[config.mk]
export PLATFORM = ihp-sg13g2
export DESIGN_NAME = sat_counter
export DESIGN_NICKNAME = d
export VERILOG_FILES = /design/src/rtl/d_latch_checker_sat_counter.sv
export SDC_FILE = /design/constraint.sdc
export NUM_CORES = 1
export LEC_CHECK = 0
export ABC_AREA = 0
export BUFFER_PORTS_ARGS = -buffer_cell sg13g2_buf_2
export CORE_AREA = 20 20 83 86
export CTS_BUF_LIST = sg13g2_buf_8
export DETAILED_ROUTE_END_ITERATION = 16
export DIE_AREA = 0 0 103 106
export SYNTH_ARGS = -nofsm -noshare
export SYNTH_HDL_FRONTEND = slang
export SYNTH_SLANG_ARGS = --single-unit
[constraint.sdc]
create_clock -name clk -period 1.9 [get_ports clk]
set_input_delay 0.38 -clock clk [delete_from_list [all_inputs] [get_ports clk]]
set_output_delay 0.38 -clock clk [all_outputs]
set_load 0.03 [all_outputs]
[src/rtl/d_latch_checker_sat_counter.sv]
// Up-counter with increment enable that sticks at all-ones instead of wrapping.
module sat_counter #(
  parameter int W = 16
) (
  input  logic         clk,
  input  logic         rst,
  input  logic         inc,
  output logic [W-1:0] count
);

  always_ff @(posedge clk or posedge rst) begin
    if (rst) begin
      count <= '0;
    end else if (inc && (count != {W{1'b1}})) begin
      count <= count + 1'b1;
    end
  end

endmodule

==> impl_metrics.csv, run 1 <==
group,metric,value,unit
clock_tree,cts_tree,"built",
critical_path,cp-start-kind,"input port",
critical_path,cp_slowest_cell,"nand4_1",
clock_tree,cts.clk_slew.worst_paths,0.02,ns
critical_path,crit_path_end_kind,"register",
global_route,grt_pass1_wl,3720,microns
clock_tree,cts_buffers,5,
sta,period_needed,1.13,ns
critical_path,slowest_delay,0.17,ns
synth,syn_area,0.00139,sq mm
critical_path,cp_data_required_time,1.92,ns
floorplanning,die_width,103,microns
sta,tns,0,ns
pwr,power,1.15,mW
final_layout,syn_to_final_growth,21.2,%
min_path,whs_path_depth,1,
place,dp_slack,0.614,ns
routing,ant_nets,0,
clock_tree,ctsLongestPathBuffers,2,
clock_tree,hold_buffers,0,
floorplanning,core_area,0.00377,sq mm
critical_path,critPathKind,"in -> reg",
sta,slew_headroom,91.1,%
floorplanning,ioPinCount,19,
final_layout,largestRegisters,"count: 16 flops",
synth,netlist_instances,76,
place,place_area,0.00156,sq mm
final_layout,largest_reg_flops,16,
sta,period_share,59.3,%
critical_path,worstRegToRegCells,4,
clock_tree,clkLatencyLatePin,0.14,ns
synth,synth_seq_cells,16,
sta,tightestPinTransition,0.223,ns
floorplanning,die_h,106,microns
min_path,hold_path_class,"reg -> reg",
synth,synthFlopType,"dfrbpq_1",
clock_tree,clkSinkCount,16,
final_layout,diodes,0,
routing,dr.pass1.iters,4,
sta,fin_skew,0.000853,ns
sta,setup_viol,0,
routing,drc,0,
routing,drt-wirelength-per-cell,23.3,microns
pwr,ir_drop,2.99,mV
clock_tree,cts_resized,0,
sta,finalHoldViolCount,0,
floorplanning,die-area,0.0109,sq mm
synth,syn_area_per_cell,18.2,sq um
pwr,power_density,683,mW/mm^2
critical_path,path_common_cell,"nand4_1",
run_status,status,"finished clean",
synth,synth_nets,79,
sta,rsz0062_at_grt,"no",
critical_path,worstPathArrival,1.14,ns
synth,synth_warnings,1,
place,gp_congestion,0.494,
global_route,grt_pass1_vias,605,
final_layout,design_area,0.00168,sq mm
run,maxCapViolCount,0,
routing,viasPerCell,5.92,
synth,seq_area_frac_synth,56.5,%
floorplanning,nWellTaps,0,
final_layout,final_util,44.5,%
routing,wl,2350,microns
critical_path,worstPathCellList,"buf_2 -> nand4_1 -> nor2_2 -> buf_1 -> nand4_1 -> xnor2_1",
final_layout,top_register,"count",
clock_tree,post-cts-setup-buffers,0,
sta,drv_fanout,0,
sta,slew_violations,0,
global_route,antenna_found_initial,0,
place,io_buffers,18,
clock_tree,htreeDepth,2,
global_route,overflow,0,
routing,via_count,598,
clock_tree,root_buffer,"buf_8",
sta,max_freq,888,MHz
sta,timing.final.ws_setup,0.774,ns
pwr,leakage,138,nW
final_layout,drive_gt1_share,23.8,%
global_route,grt_max_degree,9,
floorplanning,rows,16,
routing,drtIter0Drc,32,
final_layout,nets,106,
critical_path,crit_fanout,8,
global_route,gr-usage-all-layers,3.26,%
floorplanning,start_util,36.7,%
place,dp_hpwl,1840,microns
synth,ys_types,18,
[metrics by stage]
step / hold slack [ns] / cells
after floorplan: 0.360 / 76
after global placement: 0.287 / 96
after global routing: 0.311 / 101
after detailed placement: 0.300 / 96
final: 0.296 / 101
after CTS: 0.303 / 101
[layout by cell type (no fill, tap or decap)]
| master | synthesis | layout |
|---|---|---|
| buf_2 | 1 | 18 |
| dfrbpq_1 | 16 | 16 |
| nand4_1 | 9 | 9 |
| a21oi_1 | 8 | 8 |
| nand3_1 | 6 | 6 |
| nand2_1 | 6 | 6 |
| xnor2_1 | 6 | 6 |
| buf_8 | 0 | 5 |
| nor2b_1 | 3 | 3 |
| nor2_1 | 3 | 3 |
| mux2_1 | 3 | 3 |
| o21ai_1 | 3 | 3 |
| inv_1 | 3 | 3 |
| buf_1 | 0 | 3 |
| nor3_1 | 2 | 2 |
| nand2b_1 | 2 | 2 |
| and2_1 | 2 | 2 |
| nor2_2 | 1 | 1 |
| and3_1 | 1 | 1 |
| or3_1 | 1 | 1 |
[layout make-up]
cell class / count / area (sq um)
Sequential cell: 16 / 784
Fill cell: 238 / 2090
Clock buffer: 5 / 118
Multi-Input combinational cell: 56 / 577
Inverter: 3 / 16.3
Timing Repair Buffer: 21 / 185
[synth_stat cells, drive strengths merged (2+ instances only)]
cell | instances | share of area [%]
nor2b | 3 | 2.0
nor3 | 2 | 1.3
xnor2 | 6 | 6.3
inv | 3 | 1.2
nor2 | 4 | 2.4
o21ai | 3 | 2.0
nand2 | 6 | 3.1
a21oi | 8 | 5.2
nand4 | 9 | 7.1
dfrbpq | 16 | 57
nand2b | 2 | 1.3
mux2 | 3 | 3.9
nand3 | 6 | 3.9
and2 | 2 | 1.3
[worst max-delay path, delay by kind of cell]
kind	cells	cell delay [ns]
xor gates and xnor gates	1	0.11
and+or+nand+nor	3	0.42
buffers and inverters	2	0.23
[report_power, final]
| part | internal (mW) | switching [mW] |
|---|---|---|
| clock | 0.193 | 0.0906 |
| combinational | 0.0891 | 0.138 |
| sequential | 0.569 | 0.0669 |
| total | 0.851 | 0.296 |
[cell families after synthesis]
kind of cell / synth area share [%]
AO/OA/AOI/OAI: 7.20
flip-flops: 56.5
multiplexers: 3.93
XOR/XNOR: 6.28
AND/OR/NAND/NOR: 24.2
buffers and inverters: 1.83
[routing by layer]
layer | part of all wire [%] | vias to the layer above | routed length [microns] | track usage, %
Metal2 | 52 | 252 | 1210 | 7.86
Metal1 | - | 336 | - | -
Metal5 | 0.51 | - | 12 | 0
Metal4 | 1.0 | 2 | 24 | 0
Metal3 | 47 | 8 | 1100 | 5.50
[final timing paths]
check	slack, ns	startpoint	to
max	0.77	inc	count[10]
min	0.30	count[10]	count[10]
max reg2reg	0.81	count[8]	count[1]
min reg2reg	0.30	count[10]	count[10]
max in group asynchronous	1.15	rst	count[3]
min in group asynchronous	0.47	rst	count[9]
Note: power is estimated with default switching activity, not from simulation.
==> inputs of run 2 (changes only) <==
Clock period 1.9 ns to 1.2 ns, I/O delays scaled along.
==> impl_metrics.csv, run 2 (same netlist as run 1, synthesis figures left out) <==
group,metric,value,unit
sta,tns,0,ns
floorplanning,start_util,36.7,%
critical_path,crit_fanout,4,
final_layout,final_common_cell,"buf_2",
final_layout,nets,111,
global_route,grt_max_degree,9,
routing,drc,0,
run_status,status,"finished clean",
clock_tree,root_buffer,"buf_8",
routing,route.metal3.wl,1030,microns
critical_path,worstPathArrival,1.10,ns
critical_path,critPathKind,"reg -> reg",
routing,drt-wirelength-per-cell,23.1,microns
clock_tree,htreeDepth,2,
clock_tree,clkSinkCount,16,
clock_tree,cts_buffers,5,
clock_tree,cts_tree,"built",
floorplanning,die-area,0.0109,sq mm
routing,ant_nets,0,
run,maxCapViolCount,0,
final_layout,diodes,0,
global_route,grt_pass1_wl,3890,microns
sta,hold_ws,0.291,ns
sta,fin_skew,0.00108,ns
sta,slew_headroom,90.9,%
final_layout,top_register,"count",
global_route,gr-usage-all-layers,3.54,%
routing,wl,2450,microns
pwr,ir_drop,6.34,mV
critical_path,cp_data_required_time,1.21,ns
final_layout,largestRegisters,"count: 16 flops",
floorplanning,die_width,103,microns
final_layout,drive_gt1_share,24.5,%
routing,via_count,603,
routing,highest_layer,"Metal4",
final_layout,design_area,0.00172,sq mm
final_layout,syn_to_final_growth,24.1,%
floorplanning,nWellTaps,0,
routing,viasPerCell,5.69,
critical_path,cp_slowest_cell,"nor3_1",
routing,drt-metal2-wl,1380,microns
sta,period_needed,1.09,ns
clock_tree,ctsLongestPathBuffers,2,
place,place_area,0.00158,sq mm
sta,max_freq,919,MHz
sta,slew_violations,0,
sta,period_share,90.7,%
critical_path,worstPathCellList,"nand4_1 -> nor3_1 -> nand4_1 -> buf_2 -> o21ai_1",
sta,timing.final.ws_setup,0.111,ns
floorplanning,die_h,106,microns
pwr,power_density,1060,mW/mm^2
final_layout,fillCellCount,246,
routing,drtIter0Drc,68,
place,io_buffers,18,
pwr,leakage,134,nW
min_path,hold_path_class,"reg -> reg",
place,place_inst,98,
sta,rsz0062_at_grt,"no",
clock_tree,cts.clk_slew.worst_paths,0.02,ns
place,dp_hpwl,1910,microns
sta,finalHoldViolCount,0,
critical_path,crit_path_end_kind,"register",
critical_path,cp-start-kind,"register",
clock_tree,clkLatencyLatePin,0.14,ns
floorplanning,rows,16,
global_route,overflow,0,
routing,wl_metal4,34,microns
final_layout,final_util,45.6,%
pwr,power,1.82,mW
critical_path,slowest_delay,0.23,ns
sta,drv_fanout,0,
final_layout,most-common-layout-cells,"buf_2, dfrbpq_1, nand4_1, a21oi_1",
floorplanning,core_area,0.00377,sq mm
routing,dr.pass1.iters,4,
global_route,antenna_found_initial,0,
final_layout,largest_reg_flops,16,
final_layout,stdcell_count,106,
sta,setup_viol,0,
sta,tightestPinTransition,0.228,ns
floorplanning,ioPinCount,19,
critical_path,path_common_cell,"nand4_1",
place,dp_slack,0.0701,ns
global_route,grt_pass1_vias,599,
place,gp_congestion,0.495,
==> run 2: final cells by class <==
cell class	instances	area [sq um]	share of cell area, %
Clock buffer	5	118	6.86
Inverter	3	16.3	0.949
Multi-Input combinational cell	56	577	33.5
Sequential cell	16	784	45.6
Timing Repair Buffer	26	225	13.1
==> run 2: critical path, delay by kind of cell, from the launching register on <==
| kind | cells | cell delay, ns |
|---|---|---|
| AND/OR/NAND/NOR | 3 | 0.59 |
| buffers and inverters | 1 | 0.12 |
| AO/OA/AOI/OAI | 1 | 0.03 |
| flip-flops | 1 | 0.22 |
==> run 2: power by group <==
group	internal, mW	switching (mW)	total, mW
combinational	0.145	0.227	0.372
sequential	0.901	0.103	1.00
clock	0.306	0.141	0.446
total	1.35	0.471	1.82
==> run 2: repair_timing <==
item / 4_1_cts / 5_1_grt
hold buffers: 0 / 0
setup buffers: 0 / 3
resized for setup: 0 / 0
endpoints found under the setup margin: 0 / 2
==> run 2: worst paths after layout <==
path                                start         to  slack (ns)  depth (start not counted)
worst max-delay path             count[8]   count[1]        0.11                          5
worst max register to register   count[8]   count[1]        0.11                          5
worst min-delay path            count[10]  count[10]        0.29                          1
min in group asynchronous             rst   count[9]        0.32                          2
worst min register to register  count[10]  count[10]        0.29                          1
max in group asynchronous             rst   count[2]        0.59                          3
==> run 2: per-layer routing <==
| metal | global-route usage [%] | up-vias |
|---|---|---|
| Metal1 | - | 345 |
| Metal5 | 0 | - |
| Metal4 | 0 | 0 |
| Metal3 | 5.10 | 6 |
| Metal2 | 9.75 | 252 |
==> inputs of run 3 (changes only) <==
Settings changed: CORE_AREA 20 20 83 86 to default, CORE_MARGIN from default to 20, CORE_UTILIZATION from default to 30, DIE_AREA 0 0 103 106 to default, PLACE_DENSITY from default to 0.51.
==> impl_metrics.csv, run 3 (same netlist as run 1, synthesis figures left out) <==
group,metric,value,unit
sta,finalHoldViolCount,0,
final_layout,ff_latch_area,784,sq um
critical_path,crit_fanout,6,
place,gp_congestion,0.486,
sta,rsz0062_at_grt,"no",
routing,drtIter0Drc,9,
global_route,grt_max_degree,9,
critical_path,worstPathCellList,"nand4_1 -> buf_1 -> or3_1 -> o21ai_1 -> mux2_1",
global_route,grt_pass1_vias,645,
critical_path,critPathKind,"reg -> reg",
clock_tree,htreeDepth,2,
floorplanning,start_util,31.9,%
critical_path,cp-start-kind,"register",
clock_tree,cts_tree,"built",
place,io_buffers,18,
final_layout,stdcell_count,108,
clock_tree,clkLatencyLatePin,0.14,ns
critical_path,cp_slowest_cell,"or3_1",
final_layout,multi_input_area,577,sq um
final_layout,most-common-layout-cells,"buf_2, dfrbpq_1, nand4_1, a21oi_1, buf_1",
routing,viasPerCell,5.69,
sta,slew_headroom,90.8,%
floorplanning,rows,17,
critical_path,worstPathArrival,1.08,ns
sta,max_freq,940,MHz
routing,drt-wirelength-per-cell,22.9,microns
final_layout,drive_gt1_share,25.0,%
pwr,switching_share,25.6,%
place,dp_hpwl,1940,microns
critical_path,r2r-start,"count[10]",
floorplanning,die_h,108,microns
final_layout,fillCellCount,285,
clock_tree,cts_buffers,5,
routing,drc,0,
place,place_inst,102,
clock_tree,post-cts-setup-buffers,0,
pwr,internal-power,1.36,mW
critical_path,cp_num_buf_inv,1,
sta,period_needed,1.06,ns
clock_tree,ctsLongestPathBuffers,2,
floorplanning,ioPinCount,19,
place,place_area,0.00161,sq mm
final_layout,nets,113,
routing,wl,2470,microns
min_path,min-delay-start,"count[10]",
sta,drv_fanout,0,
final_layout,design_area,0.00174,sq mm
sta,period_share,88.6,%
sta,slew_violations,0,
pwr,combinationalPowerShare,22.5,%
critical_path,crit_path_end_kind,"register",
clock_tree,cts.clk_slew.worst_paths,0.02,ns
pwr,clock_power_share,24.3,%
critical_path,crit_start,"count[10]",
sta,fin_skew,0.00101,ns
pwr,ir_drop,10.8,mV
clock_tree,hold_buffers,0,
routing,ant_nets,0,
final_layout,top_register,"count",
final_layout,final_util,40.1,%
pwr,switchingPower,0.468,mW
floorplanning,die_width,108,microns
critical_path,critPathTopFamily,"simple AND/OR/NAND/NOR gates",
final_layout,largestRegisters,"count: 16 flops",
pwr,leakage,170,nW
pwr,p_seq_share,53.2,%
run_status,status,"finished clean",
global_route,overflow,0,
sta,tightestPinTransition,0.230,ns
final_layout,syn_to_final_growth,25.7,%
clock_tree,clkSinkCount,16,
run,maxCapViolCount,0,
clock_tree,cts_resized,0,
final_layout,largest_reg_flops,16,
global_route,grt_pass1_wl,4000,microns
min_path,hold_path_class,"reg -> reg",
routing,dr.pass1.iters,3,
global_route,gr-usage-all-layers,3.38,%
global_route,antenna_found_initial,0,
sta,setup_viol,0,
sta,tns,0,ns
final_layout,final_common_cell,"buf_2",
final_layout,diodes,0,
critical_path,cp_data_required_time,1.22,ns
critical_path,slowest_delay,0.22,ns
clock_tree,root_buffer,"buf_8",
routing,via_count,615,
pwr,power_density,1050,mW/mm^2
floorplanning,die-area,0.0117,sq mm
floorplanning,nWellTaps,0,
floorplanning,core_area,0.00435,sq mm
[run 3: cell types whose count changed in the layout (fill, tap and decap cells not counted)]
| cell | before | now |
|---|---|---|
| buf_1 | 6 | 7 |
| buf_4 | 0 | 1 |
[run 3: final cells by class]
| cell class | instances | share of cell area, % |
|---|---|---|
| clock buffers | 5 | 6.77 |
| inverters | 3 | 0.938 |
| multi-input cells | 56 | 33.1 |
| flip-flops and latches | 16 | 45.0 |
| repair buffers | 28 | 14.2 |
[run 3: power by group through the flow]
| stage | Clock (mW) | Combinational, mW | Sequential, mW |
|---|---|---|---|
| after floorplan | 0 | 0.124 | 1.11 |
| after detailed placement | 0 | 0.420 | 0.982 |
| after CTS | 0.457 | 0.424 | 0.976 |
| after global placement | 0 | 0.418 | 0.981 |
| final | 0.444 | 0.412 | 0.975 |
| after global routing | 0.483 | 0.457 | 0.991 |
[run 3: stage by stage]
step / hold slack (ns) / power [mW] / worst slack (ns)
2_1_floorplan: 0.360 / 1.23 / 0.147
3_3_place_gp: 0.296 / 1.40 / 0.0963
3_5_place_dp: 0.294 / 1.40 / 0.0894
4_1_cts: 0.300 / 1.86 / 0.120
5_1_grt: 0.322 / 1.93 / 0.0247
6_report: 0.295 / 1.83 / 0.136
[run 3: per-layer routing]
layer   vias to the layer above  global-route usage [%]  routed length [microns]
Metal4                        0                       0                       13
Metal5                        -                       0                        0
Metal2                      264                    7.60                     1280
Metal1                      349                       -                        -
Metal3                        2                    6.09                     1180
[run 3: final timing paths]
check                      cells past startpoint  slack [ns]   endpoint
max                                            5        0.14   count[5]
min                                            1        0.30  count[10]
max reg2reg                                    5        0.14   count[5]
min reg2reg                                    1        0.30  count[10]
max in group asynchronous                      3        0.59  count[15]
min in group asynchronous                      2        0.39   count[8]
